### src/rtl/branch_pkg.sv
// Shared definitions for the EX-stage branch resolution slice: FSM encoding,
// default PC width and the canonical ID/EX branch bundle layout.
package branch_pkg;

    typedef enum logic {
        RUN     = 1'b0,
        RECOVER = 1'b1
    } bru_state_e;

    localparam int DEFAULT_W = 32;

    typedef struct packed {
        logic                 valid;
        logic                 pred;
        logic [DEFAULT_W-1:0] target;
        logic [DEFAULT_W-1:0] pc4;
    } branch_bundle_t;

endpackage

### src/rtl/sat_counter.sv
// Up-counter that sticks at its all-ones value instead of wrapping.
module sat_counter #(
    parameter int CNT_W = 16
) (
    input  logic             Clock,
    input  logic             Reset,
    input  logic             inc,
    output logic [CNT_W-1:0] count
);

    logic [CNT_W-1:0] count_q;
    logic [CNT_W-1:0] count_d;

    always_comb begin
        count_d = count_q;
        if (inc && (count_q != {CNT_W{1'b1}})) begin
            count_d = count_q + CNT_W'(1);
        end
    end

    always_ff @(posedge Clock) begin
        if (Reset) begin
            count_q <= '0;
        end else begin
            count_q <= count_d;
        end
    end

    assign count = count_q;

endmodule

### src/rtl/branch_resolve_unit.sv
// EX-stage branch resolution: registers the ID prediction, detects mispredicts,
// redirects fetch, holds Flush for FLUSH_CYCLES and keeps branch statistics.
module branch_resolve_unit
    import branch_pkg::*;
#(
    parameter int W            = DEFAULT_W,
    parameter int FLUSH_CYCLES = 2,
    parameter int CNT_W        = 16
) (
    input  logic             Clock,
    input  logic             Reset,
    input  logic             Stall_ID,
    input  logic             BranchInstructExists_ID,
    input  logic             Prediction_ID,
    input  logic [W-1:0]     BranchTarget_ID,
    input  logic [W-1:0]     PCPlus4_ID,
    input  logic             BranchOutcome_EX,
    output logic             BranchInstructExists_EX,
    output logic             BranchDecision_EX,
    output logic             Mispredict,
    output logic [W-1:0]     RedirectPC,
    output logic             Flush,
    output logic [CNT_W-1:0] BranchCount,
    output logic [CNT_W-1:0] MispredictCount
);

    localparam logic [2:0] FC_INIT = 3'(FLUSH_CYCLES - 1);

    typedef struct packed {
        logic         valid;
        logic         pred;
        logic [W-1:0] target;
        logic [W-1:0] pc4;
    } idex_t;

    idex_t      idex_q;
    idex_t      idex_d;
    bru_state_e state_q;
    bru_state_e state_d;
    logic [2:0] fc_q;
    logic [2:0] fc_d;
    logic       mispredict;
    logic       flush;

    assign mispredict = idex_q.valid & (BranchOutcome_EX != idex_q.pred);

    // The mispredict cycle itself is the first flush cycle; RECOVER covers the rest.
    always_comb begin
        state_d = state_q;
        fc_d    = fc_q;
        flush   = 1'b0;
        case (state_q)
            RUN: begin
                flush = mispredict;
                if (mispredict && (FLUSH_CYCLES > 1)) begin
                    state_d = RECOVER;
                    fc_d    = FC_INIT;
                end
            end
            RECOVER: begin
                flush = 1'b1;
                fc_d  = fc_q - 3'd1;
                if (fc_q == 3'd1) begin
                    state_d = RUN;
                end
            end
            default: begin
                state_d = RUN;
                fc_d    = 3'd0;
            end
        endcase
    end

    // Squashing takes priority over stalling; both insert a cleared bubble.
    always_comb begin
        idex_d = '0;
        if (!flush && !Stall_ID) begin
            idex_d.valid  = BranchInstructExists_ID;
            idex_d.pred   = Prediction_ID;
            idex_d.target = BranchTarget_ID;
            idex_d.pc4    = PCPlus4_ID;
        end
    end

    always_ff @(posedge Clock) begin
        if (Reset) begin
            idex_q  <= '0;
            state_q <= RUN;
            fc_q    <= 3'd0;
        end else begin
            idex_q  <= idex_d;
            state_q <= state_d;
            fc_q    <= fc_d;
        end
    end

    assign BranchInstructExists_EX = idex_q.valid;
    assign BranchDecision_EX       = idex_q.valid & BranchOutcome_EX;
    assign Mispredict              = mispredict;
    assign Flush                   = flush;
    assign RedirectPC              = mispredict ? (BranchOutcome_EX ? idex_q.target : idex_q.pc4)
                                                : '0;

    sat_counter #(.CNT_W(CNT_W)) u_branch_cnt (
        .Clock (Clock),
        .Reset (Reset),
        .inc   (idex_q.valid),
        .count (BranchCount)
    );

    sat_counter #(.CNT_W(CNT_W)) u_mispredict_cnt (
        .Clock (Clock),
        .Reset (Reset),
        .inc   (mispredict),
        .count (MispredictCount)
    );

endmodule

### config.mk
export PLATFORM = ihp-sg13g2
export DESIGN_NAME = branch_resolve_unit
export DESIGN_NICKNAME = d
export VERILOG_FILES = /design/src/rtl/branch_pkg.sv /design/src/rtl/sat_counter.sv /design/src/rtl/branch_resolve_unit.sv
export SDC_FILE = /design/constraint.sdc
export NUM_CORES = 1
export LEC_CHECK = 0
export ABC_AREA = 1
export BUFFER_PORTS_ARGS = -buffer_cell sg13g2_buf_2
export CAP_MARGIN = 40
export CORE_ASPECT_RATIO = 2
export CORE_MARGIN = 20
export CORE_UTILIZATION = 45
export CTS_CLUSTER_DIAMETER = 80
export DETAILED_ROUTE_END_ITERATION = 16
export GPL_ROUTABILITY_DRIVEN = 0
export GPL_TIMING_DRIVEN = 0
export PLACE_DENSITY = 0.7
export SYNTH_ARGS = -nofsm -noshare
export SYNTH_HDL_FRONTEND = slang
export SYNTH_HIERARCHICAL = 1
export SYNTH_SLANG_ARGS = --single-unit
### constraint.sdc
create_clock -name Clock -period 2.6 [get_ports Clock]
set_input_delay 0.65 -clock Clock [delete_from_list [all_inputs] [get_ports Clock]]
set_output_delay 0.65 -clock Clock [all_outputs]
set_load 0.02 [all_outputs]
==> Word-level counts from Yosys, hierarchy flattened <==
Cells that the tools add are included.
{ "op_classes": {"addsub": 3, "eq_ne": 5, "muxes": 8, "n_bitwise": 4, "reduce_logical": 6} }
{ "op_table": {"columns": ["op", "count"], "rows": [
  ["32-bit two-way mux", 2],
  ["16-bit by 1-bit adder with 16-bit output, second input constant", 2],
  ["16-bit inequality test, second input constant", 2],
  ["3-bit case mux with 2 select lines", 1],
  ["1-bit case mux with 2 select lines", 2],
  ["3-bit by 1-bit == test with 1-bit output, second input constant", 1],
  ["1-bit logical AND", 3],
  ["3-bit two-way mux", 1],
  ["3-bit by 1-bit subtractor with 3-bit output, second input constant", 1],
  ["1-bit bitwise AND", 2],
  ["1-bit logical NOT", 2],
  ["1-bit two-way mux", 2],
  ["2-bit inequality test, second input constant", 1],
  ["1-bit NOT", 2],
  ["2-bit OR reduction", 1],
  ["1-bit inequality test", 1]
]} }
{ "totals": {"reg_bits": 102, "in_bits": 70, "out_inout_bits": 68, "elab_cells": 34} }

==> Logic depth before layout (Yosys ltp) <==
Gate-level depths: netlist of run 1.
{ "depth": {"ltp_word": 7, "mapped_depth": 12, "depth_no_buf": 11} }

==> Modules after synthesis <==
Netlist of run 1, hierarchy kept.
{ "modules_own_cells": {"columns": ["mod", "instances", "cells_per_inst", "area_each_um2", "seq_area_each_um2"], "rows": [
  ["branch_resolve_unit", 1, 280, 5234.5, 3429.2],
  ["sat_counter", 2, 116, 1654.7, 783.8]
]} }

==> Worst setup path before layout of run 1 <==
No wires, ideal clock.
{ "synth_timing": {"kind": "input port to output port", "start": "input BranchOutcome_EX", "end": "output RedirectPC[0]", "t_arrival_ns": 1.260, "t_required_ns": 1.950, "setup_slack_ns": 0.690, "cell_stages": 6, "cell_sequence": "buf_4 -> nand2_1 -> nand2_1 -> nand2_2 -> buf_1 -> a21oi_1"} }
{ "synth_via": {"elab_chain_len": 3} }
{ "synth_lines": {"columns": ["item", "line", "rtl"], "rows": [
  ["from (decl)", "branch_resolve_unit.sv:17", "input logic BranchOutcome_EX,"],
  ["1-bit inequality test", "branch_resolve_unit.sv:45", "assign mispredict = idex_q.valid & (BranchOutcome_EX != idex_q.pred);"],
  ["1-bit bitwise AND", "branch_resolve_unit.sv:45", null],
  ["32-bit two-way mux *", "branch_resolve_unit.sv:101", "assign RedirectPC = mispredict ? (BranchOutcome_EX ? idex_q.target : idex_q.pc4)"],
  ["to (decl)", "branch_resolve_unit.sv:21", "output logic [W-1:0] RedirectPC,"]
]} }
Every way passes the cells marked *; elsewhere a longest branch is shown, timed or not.

==> Worst setup path after layout of run 1 <==
{ "layout_timing": {"start": "input BranchOutcome_EX", "end": "output RedirectPC[22]"} }
Same word-level chain as after synthesis.

==> results of run 1 <==
cell usage after synthesis (6+ instances only):
master / n / area, um^2
nand2_1: 118 / 856
dfrbpq_1: 102 / 5000
nor2b_1: 72 / 653
a21oi_1: 62 / 562
inv_1: 37 / 201
nand3_1: 25 / 227
nor2_1: 24 / 174
buf_1: 11 / 79.8
nor3_1: 9 / 81.6
buf_8: 8 / 189
xnor2_1: 8 / 116
nand2_2: 6 / 65.3
nor3_2: 6 / 98.0
path summary, 6_finish.rpt:
path | end | from | slack (ps)
setup / recovery | RedirectPC[22] | BranchOutcome_EX | 390
hold / removal | u_branch_cnt/count[6] | u_branch_cnt/count[6] | 320
setup reg to reg | u_branch_cnt/count[4] | u_branch_cnt/count[0] | 710
hold reg to reg | u_branch_cnt/count[6] | u_branch_cnt/count[6] | 320
kinds of logic after synthesis:
family          Yosys count  synth area share, %
other cells               3                0.255
xor+xnor                  8                 1.36
buf+inv                  63                 6.43
flops                   102                 58.5
compound gates           65                 6.94
simple gates            271                 26.5
per-stage QoR:
stage                     worst slack (ps)  area, um^2  std cells  hold slack, ps  power [mW]
after floorplan                        690        9260        611             296        2.32
after global placement                 464       10500        747             303        2.38
after detailed placement               357       10700        774             309        2.40
after CTS                              353       11500        801             319        3.80
after global routing                   252       11500        801             343        3.88
final                                  388       11500        801             319        3.77
tightest hold or removal path: stages (launching register included):
cell and delay, ps:
dfrbpq_1 200, a21oi_1 50, nor2_1 40
per-layer routing:
| layer | global-route usage, % | up-vias | wire, um |
|---|---|---|---|
| Metal1 | - | 2178 | - |
| Metal2 | 21.4 | 1710 | 9830 |
| Metal3 | 11.7 | 94 | 7560 |
| Metal4 | 0.102 | 0 | 593 |
| Metal5 | 0 | - | 0 |
registers in the layout, indices dropped and copies added, names as in the netlist:
signal / flops
BranchInstructExists_EX: 1
fc_q: 3
idex_q: 65
u_mispredict_cnt/count: 16
u_branch_cnt/count: 16
state_q: 1
power by group:
group          switching (mW)  internal, mW  total, mW
combinational          0.0958        0.0845      0.180
clock                   0.462         0.932       1.39
sequential             0.0122          2.19       2.20
cell type report:
| class | count | area [um^2] | area share (%) |
|---|---|---|---|
| Buffer | 23 | 327 | 2.84 |
| Clock buffer | 17 | 749 | 6.52 |
| Clock inverter | 10 | 54.4 | 0.473 |
| Inverter | 40 | 223 | 1.94 |
| Multi-Input combinational cell | 344 | 2980 | 25.9 |
| Sequential cell | 102 | 5000 | 43.5 |
| Tie cell | 102 | 740 | 6.44 |
| Timing Repair Buffer | 163 | 1430 | 12.4 |
==> impl_results.md, run 1 <==
* Syn_area_per_cell at 16.7 um^2
* RSZ-0062 raised after global routing: no
* Pleak at 489 nW
* Total CTS buffers at 17
* CP top delay family: buffers and inverters
* Critical path depth at 8
* Worst Path Arrival at 1560 ps
* Commonest non-fill, non-tap cells in the layout: buf_2, nand2_1, dfrbpq_1, tiehi, nor2b_1
* GRT Total Usage at 7.98%
* Total Negative Setup Slacks at 0 ps
* Port Buffers at 136
* Final min period at 2210 ps
* WS Path Type: in2out
* Setup crit start kind: input port
* Commonest non-fill, non-tap cell in the layout: buf_2
* Hold buffer count at CTS at 0
* # Post-CTS Setup Buffers at 0
* Syn Std Cell Area at 8540 um^2
* Clk buf depth at 2
* Antenna Nets Post-Route at 0
* Setup violators final at 0
* Worst VDD drop at 0.00366 V
* # DRC at 0
* Crit-path max FO at 8
* # diodes at 0
* Clock Pin Slew Worst Setup and Hold Paths at 30 ps
* Starting Density at 46.6%
* F_max at 0.452 GHz
* Wire per inst at 22.4 um
* Fill count at 972
* CTS-repair resized insts at 0
* Die ar. at 32300 um^2
* Clk Latency, worst-skew pair at 300 ps
* First-pass GRT wire length at 28200 um
* Number of clock sinks at 102
* Critical Path, Cell by Cell: buf_4, nand2_1, nand2_1, nand2_2, buf_1, buf_1, a21oi_1, buf_2
* Yosys warns at 5
* Final core occ at 62.7%
* Crit path required time at 1950 ps
* Max-slew violations at 0
* Cell Pwr Density at 328 nW/um^2
* Core Region at 18300 um^2
* # Taps at 0
* Area Overhead vs Synth at 34.6%
* Synth Flop Type: dfrbpq_1
* Status: finished with violations
* Final Skew at 5.16 ps
* Post-synth cell types at 22
* Remaining Overflow, GRT at 0
* Overall die width at 137 um
* Worst Path Buf+Inv at 4
* CP endpoint kind: output pin
* Sequential share of the synthesized area at 58.5%
* Detailed Routing Iterations Pass 1 at 5
* Final wirelength at 18000 um
* Relative max-transition margin at 89.4%
* Dpl hpwl at 14900 um
* FF+latch count, synth at 102
* Rows at 50
* H-tree levels at 4
* Max incr delay on CP at 170 ps
* Tcrit/Tclk final at 85.1%
* Largest net degree at the start of global routing at 17
* Starting DRT DRC Count at 207
* Clock Root Buffer: buf_8
* I/O pins at 138
* Cells after Synth at 512
* CTS tree: done
* Routed via count at 3982
* Worst path slowest cell: buf_1
* Vias in the first global route at 4120
* Max-fanout violation count at 1
* Cell depth of the worst flop-to-flop path at 13
* Hold Fails Final Rpt at 0
* Least-Margin Pin Slew at 266 ps
* Die Height at 235 um
* Initial antenna violation count at 0
* Hold path cells at 2
* Via density at 4.97
* Type of the most critical hold path: reg2reg
* Final net count at 863
* Max-cap violations at 0
* Failing checks: fanout limit
* Share of cells above drive strength 1 at 22.6%
No activity file was read; power rests on OpenSTA's default activity.
==> inputs of run 2 (changes only) <==
--- a/config.mk
+++ b/config.mk
@@ -9,13 +9,14 @@
 export BUFFER_PORTS_ARGS = -buffer_cell sg13g2_buf_2
 export CAP_MARGIN = 40
 export CORE_ASPECT_RATIO = 2
-export CORE_MARGIN = 20
 export CORE_UTILIZATION = 45
 export CTS_CLUSTER_DIAMETER = 80
 export DETAILED_ROUTE_END_ITERATION = 16
 export GPL_ROUTABILITY_DRIVEN = 0
 export GPL_TIMING_DRIVEN = 0
 export PLACE_DENSITY = 0.7
+export REMOVE_ABC_BUFFERS = 1
+export SKIP_CTS_REPAIR_TIMING = 1
 export SYNTH_ARGS = -nofsm -noshare
 export SYNTH_HDL_FRONTEND = slang
 export SYNTH_HIERARCHICAL = 1
==> impl_results.md, run 2 (same netlist as run 1, synthesis figures left out) <==
* Logic pwr share at 4.6% (-0.2 points)
* Placed cell areas at 10500 um^2 (-1.8%)
* Cell mode on critical path: buf_2
* Initial antenna violation count at 0 (unchanged)
* Starting Density at 45.7% (-0.91 points)
* Starting DRT DRC Count at 214 (+3.4%)
* H-tree levels at 4 (unchanged)
* Total CTS buffers at 17 (unchanged)
* Total power at 3.76 mW (-0.28%)
* Status: finished with violations
* Tcrit/Tclk final at 95.2% (+10 points)
* Antenna Nets Post-Route at 0 (unchanged)
* Port Buffers at 137 (+0.74%)
* Clk Latency, worst-skew pair at 300 ps (about the same)
* Max-fanout violation count at 1 (unchanged)
* F_max at 0.404 GHz (-11%)
* Worst path slowest cell: buf_4
* Pleak at 518 nW (+5.8%)
* Detailed Routing Iterations Pass 1 at 4 (-1)
* Worst Path Buf+Inv at 9 (+5)
* Remaining Overflow, GRT at 0 (unchanged)
* Number of flip-flops in the largest register at 65 (unchanged)
* CTS tree: done
* CP endpoint kind: output pin
* Max incr delay on CP at 130 ps (-40 ps)
* Max-cap violations at 0 (unchanged)
* WS Path Type: in2out
* Final Cell Area at 11300 um^2 (-1.3%)
* # DRC at 0 (unchanged)
* Crit-path max FO at 8 (unchanged)
* CP top delay family: buffers and inverters
* Commonest non-fill, non-tap cell in the layout: buf_2
* Launch point of the worst reg-to-reg path: u_branch_cnt/count[0]
* I/O pins at 138 (unchanged)
* Final min period at 2480 ps (+263 ps)
* Reg-to-reg slack, setup at 490 ps (-220 ps)
* Cell Pwr Density at 332 nW/um^2 (+1.1%)
* Critical Path, Cell by Cell: buf_2, buf_8, buf_4, nand2_1, nand2_2, buf_2, buf_4, inv_2, buf_2, nor2_2, inv_1, buf_2
* Vias in the first global route at 3971 (-3.6%)
* Max-slew violations at 0 (unchanged)
* Final net count at 858 (-0.58%)
* Cell depth of the worst flop-to-flop path at 13 (unchanged)
* # diodes at 0 (unchanged)
* Die ar. at 30400 um^2 (-5.7%)
* Dpl hpwl at 14000 um (-6.4%)
* Wire per inst at 21.8 um (-2.9%)
* Setup crit start kind: input port
* Internal at 3.20 mW (-0.21%)
* Area Overhead vs Synth at 32.7%
* Die Height at 230 um (-2.1%)
* Hold Crit Start: u_mispredict_cnt/count[3]
* # Taps at 0 (unchanged)
* Routed via count at 3811 (-4.3%)
* Number of clock sinks at 102 (unchanged)
* Worst VDD drop at 0.00808 V (+120%)
* GRT Total Usage at 8.10% (+0.12 points)
* Switch share at 15.1% (-0.065 points)
* Least-Margin Pin Slew at 221 ps (-45.1 ps)
* Share of cells above drive strength 1 at 22.4% (-0.23 points)
* RSZ-0062 raised after global routing: no
* Hold path cells at 2 (unchanged)
* Clock Pin Slew Worst Setup and Hold Paths at 30 ps (about the same)
* Worst Path Arrival at 1830 ps (+270 ps)
* Failing checks: fanout limit
* Hold Fails Final Rpt at 0 (unchanged)
* Final wirelength at 17300 um (-3.5%)
* Final Skew at 4.54 ps (-0.616 ps)
* Relative max-transition margin at 91.2% (+1.8 points)
* First-pass GRT wire length at 26700 um (-5.3%)
* Clock Root Buffer: buf_8
* Hold endpoint: u_mispredict_cnt/count[3]
* Crit path required time at 1950 ps (about the same)
* Biggest register: idex_q
* Overall die width at 132 um (-3.6%)
* Largest net degree at the start of global routing at 17 (unchanged)
* Clk buf depth at 2 (unchanged)
* Commonest non-fill, non-tap cells in the layout: buf_2, nand2_1, dfrbpq_1, tiehi, nor2b_1
* Core Region at 18700 um^2 (+2.0%)
* Part of the power in registers at 58.4% (+0.2 points)
* Via density at 4.79 (-3.7%)
* Reg-to-reg endpoint: u_branch_cnt/count[5]
* Setup violators final at 0 (unchanged)
* Switch Pwr at 566 uW (-0.71%)
* Type of the most critical hold path: reg2reg
* Clock power frac at 37.0% (about the same)
* Total Negative Setup Slacks at 0 ps (unchanged)
* Rows at 51 (+2.0%)
run 2: cell count changes in the layout (fill, tap and decap cells not counted), sizes merged:
cell / before / now
buf: 203 / 198
run 2: worst reg2reg max path: cells and delay by family (launching register included):
family / cells / stage delay (ps)
buf+inv: 3 / 520
flops: 1 / 230
compound gates: 1 / 70
simple gates: 9 / 1160
run 2: worst max path at each step:
| stage | cells past startpoint | end | start | slack, ps |
|---|---|---|---|---|
| 4_1_cts | 14 | Flush | BranchOutcome_EX | -650 |
| 3_5_place_dp | 14 | Flush | BranchOutcome_EX | -640 |
| 5_1_grt | 9 | RedirectPC[8] | BranchOutcome_EX | 6 |
| 3_3_place_gp | 8 | Flush | BranchOutcome_EX | -410 |
| 6_report | 12 | Flush | BranchOutcome_EX | 120 |
| 2_1_floorplan | 6 | Flush | BranchOutcome_EX | 510 |
run 2: power groups by stage:
stage / combinational (mW) / clock [mW] / sequential [mW]
6_report: 0.173 / 1.39 / 2.20
5_1_grt: 0.195 / 1.49 / 2.20
4_1_cts: 0.170 / 1.42 / 2.20
3_5_place_dp: 0.169 / 0 / 2.22
3_3_place_gp: 0.151 / 0 / 2.21
2_1_floorplan: 0.0836 / 0 / 2.22
run 2: routing by layer:
layer / wire (um) / track usage, %
Metal5: 0 / 0
Metal4: 548 / 0.187
Metal3: 7250 / 11.9
Metal2: 9550 / 21.6
run 2: layout make-up:
class / instances / area (um^2)
Clock buffer: 17 / 749
Clock inverter: 10 / 54.4
Fill cell: 1012 / 7350
Inverter: 40 / 223
Multi-Input combinational cell: 344 / 2980
Sequential cell: 102 / 5000
Tie cell: 102 / 740
Timing Repair Buffer: 181 / 1600
run 2: through the flow:
step	hold slack (ps)	instances	utilization (%)	setup slack (ps)
after CTS	323	796	60.5	-651
final	319	796	60.7	125
after floorplan	296	588	-	510
after global routing	342	796	60.7	6.29
after global placement	301	725	54.5	-411
after detailed placement	314	769	56.2	-645
==> inputs of run 3 (changes only) <==
--- a/config.mk
+++ b/config.mk
@@ -5,17 +5,16 @@
 export SDC_FILE = /design/constraint.sdc
 export NUM_CORES = 1
 export LEC_CHECK = 0
-export ABC_AREA = 1
 export BUFFER_PORTS_ARGS = -buffer_cell sg13g2_buf_2
 export CAP_MARGIN = 40
 export CORE_ASPECT_RATIO = 2
+export CORE_MARGIN = 25
 export CORE_UTILIZATION = 45
 export CTS_CLUSTER_DIAMETER = 80
 export DETAILED_ROUTE_END_ITERATION = 16
 export GPL_ROUTABILITY_DRIVEN = 0
 export GPL_TIMING_DRIVEN = 0
 export PLACE_DENSITY = 0.7
-export REMOVE_ABC_BUFFERS = 1
 export SKIP_CTS_REPAIR_TIMING = 1
 export SYNTH_ARGS = -nofsm -noshare
 export SYNTH_HDL_FRONTEND = slang
==> impl_results.md, run 3 <==
* Syn Std Cell Area at 8740 um^2 (+2.3%)
* Hold Fails Final Rpt at 0 (unchanged)
* Compound-Gate Fraction of Synth Area at 9.18% (+2.2 points)
* Internal at 3.19 mW (about the same)
* Starting Density at 46.3% (+0.58 points)
* Post-synth top area share at 57.2% (-1.3 points)
* Clock Root Buffer: buf_8
* Crit path required time at 1950 ps (about the same)
* Max-fanout violation count at 1 (unchanged)
* Status: finished with violations
* Syn_area_per_cell at 18.3 um^2 (+9.8%)
* Number of flip-flops in the largest register at 65 (unchanged)
* Commonest non-fill, non-tap cells in the layout: buf_2, dfrbpq_1, tiehi
* Core Region at 18900 um^2 (+0.99%)
* # DRC at 0 (unchanged)
* Launch point of the worst reg-to-reg path: BranchInstructExists_EX
* Top-count cell post-synth: dfrbpq_1
* Final Skew at 5.23 ps (+0.684 ps)
* Number of clock sinks at 102 (unchanged)
* Overall die width at 149 um (+12%)
* Initial antenna violation count at 0 (unchanged)
* Clock Pin Slew Worst Setup and Hold Paths at 30 ps (about the same)
* Critical path depth at 8 (-4)
* Antenna Nets Post-Route at 0 (unchanged)
* Share of cells above drive strength 1 at 23.2% (+0.82 points)
* Pleak at 518 nW (about the same)
* Simple-gate share of the synthesized area at 27.4% (+0.86 points)
* CP top delay family: buffers and inverters
* Total power at 3.76 mW (about the same)
* Hold path cells at 2 (unchanged)
* Cell depth of the worst flop-to-flop path at 9 (-4)
* Switch share at 15.2% (+0.099 points)
* Port Buffers at 136 (-0.73%)
* Synth top area cells: dfrbpq_1, and3_1, a21oi_1, nor2b_1, nor2_1
* Mux share of post-synthesis cell area at 1.25% (+1.2 points)
* F_max at 0.417 GHz (+3.3%)
* Via density at 5.35 (+12%)
* FF+latch count, synth at 102 (unchanged)
* Die Height at 247 um (+7.5%)
* Wire per inst at 26.5 um (+22%)
* CTS tree: done
* GRT Total Usage at 7.68% (-0.42 points)
* Setup crit start kind: input port
* Max incr delay on CP at 230 ps (+100 ps)
* # Taps at 0 (unchanged)
* Worst Setup EP: RedirectPC[8]
* Cell Pwr Density at 322 nW/um^2 (-3.1%)
* Sequential share of the synthesized area at 57.2% (-1.3 points)
* Fin worst setup slack at 204 ps (+79.8 ps)
* Vias in the first global route at 4048 (+1.9%)
* Remaining Overflow, GRT at 0 (unchanged)
* Final wirelength at 20400 um (+17%)
* Yosys warns at 5 (unchanged)
* Failing checks: fanout limit
* Biggest register: idex_q
* Die ar. at 36700 um^2 (+21%)
* XOR/XNOR share of the synthesized area at 0.332% (-1.0 points)
* Part of the power in registers at 58.2% (-0.2 points)
* Logic pwr share at 4.8% (+0.2 points)
* Rows at 51 (unchanged)
* Dpl ws at 202 ps (+847 ps)
* Clk buf depth at 2 (unchanged)
* Final min period at 2400 ps (-79.8 ps)
* Commonest cells post-synth: dfrbpq_1, and3_1, a21oi_1
* Type of the most critical hold path: reg2reg
* Max-cap violations at 0 (unchanged)
* Starting DRT DRC Count at 312 (+46%)
* Worst path slowest cell: buf_1
* Crit-path max FO at 8 (unchanged)
* Main combinational cell family by area after synthesis: simple AND/OR/NAND/NOR gates
* Least-Margin Pin Slew at 299 ps (+78.9 ps)
* Tcrit/Tclk final at 92.1% (-3.1 points)
* Cells after Synth at 477 (-6.8%)
* Reg-to-reg slack, setup at 640 ps (+150 ps)
* Detailed Routing Iterations Pass 1 at 4 (unchanged)
* Post-synth cell types at 32 (+45%)
* Switch Pwr at 570 uW (+0.71%)
* CP startpoint: BranchOutcome_EX
* Yosys top cell by area: dfrbpq_1
* Total CTS buffers at 17 (unchanged)
* RSZ-0062 raised after global routing: no
* Clock power frac at 37.0% (about the same)
* Worst Path Arrival at 1750 ps (-80 ps)
* Relative max-transition margin at 88.1% (-3.1 points)
* WS Path Type: in2out
* Routed via count at 4110 (+7.8%)
* Total Negative Setup Slacks at 0 ps (unchanged)
* Setup violators final at 0 (unchanged)
* Largest net degree at the start of global routing at 17 (unchanged)
* Synth Flop Type: dfrbpq_1
* # diodes at 0 (unchanged)
* H-tree levels at 4 (unchanged)
* Dpl hpwl at 16900 um (+21%)
* Area Overhead vs Synth at 33.9%
* Critical Path, Cell by Cell: buf_2, buf_2, buf_1, buf_1, buf_1, a21oi_1, nor2_1, buf_2
* Max-slew violations at 0 (unchanged)
* Clk Latency, worst-skew pair at 300 ps (about the same)
* CP endpoint kind: output pin
* I/O pins at 138 (unchanged)
* Reg-to-reg endpoint: u_mispredict_cnt/count[9]
* Worst Path Buf+Inv at 6 (-3)
* Commonest non-fill, non-tap cell in the layout: buf_2
* Final net count at 830 (-3.3%)
* First-pass GRT wire length at 30100 um (+13%)
* Worst VDD drop at 0.00368 V (-54%)
==> run 3: how the worst min path moves through the flow <==
stage | startpoint | to | slack (ps)
after global routing | fc_q[2] | fc_q[2] | 340
after CTS | u_branch_cnt/count[10] | u_branch_cnt/count[10] | 320
after detailed placement | u_branch_cnt/count[10] | u_branch_cnt/count[10] | 310
after global placement | u_branch_cnt/count[10] | u_branch_cnt/count[10] | 300
final | u_branch_cnt/count[10] | u_branch_cnt/count[10] | 320
after floorplan | fc_q[2] | fc_q[2] | 280
==> run 3: logic make-up (layout without fill, tap and decap cells) <==
family,count (synthesis),in the layout
other cells,3,102
mux,6,6
xor+xnor,2,2
compound gates,86,86
buf+inv,46,238
simple gates,232,232
flops,102,102
==> run 3: per-layer routing <==
layer   wire [um]  GRT usage [%]  up-vias
Metal1          -              -     2211
Metal3       8240           10.8       74
Metal5          0              0        -
Metal4        544          0.222        0
Metal2      11600           20.7     1825
==> run 3: worst min-delay path, cell delays in order, from the launching register on <==
cell	delay [ps]
dfrbpq_1	200
a21oi_1	60
nor3_1	30
==> run 3: area by class of cell <==
| type | count | area, um^2 |
|---|---|---|
| tie cells | 102 | 740 |
| repair buffers | 165 | 1440 |
| clock inverters | 10 | 54.4 |
| inverters | 18 | 99.8 |
| plain buffers | 28 | 287 |
| clock buffers | 17 | 749 |
| fillers | 966 | 7170 |
| flip-flops and latches | 102 | 5000 |
| multi-input cells | 326 | 3330 |
==> run 3: power groups by stage <==
stage	logic, mW	registers (mW)	clock network [mW]
3_5_place_dp	0.179	2.21	0
6_report	0.181	2.19	1.39
5_1_grt	0.201	2.19	1.47
4_1_cts	0.179	2.19	1.42
2_1_floorplan	0.0970	2.21	0
3_3_place_gp	0.160	2.21	0
==> run 3: through the flow <==
stage	util, %	hold WS (ps)	area (um^2)	cells
2_1_floorplan	-	284	9460	576
6_report	62.0	322	11700	768
5_1_grt	62.0	338	11700	768
3_5_place_dp	57.7	312	10900	741
3_3_place_gp	56.6	299	10700	712
4_1_cts	62.0	319	11700	768
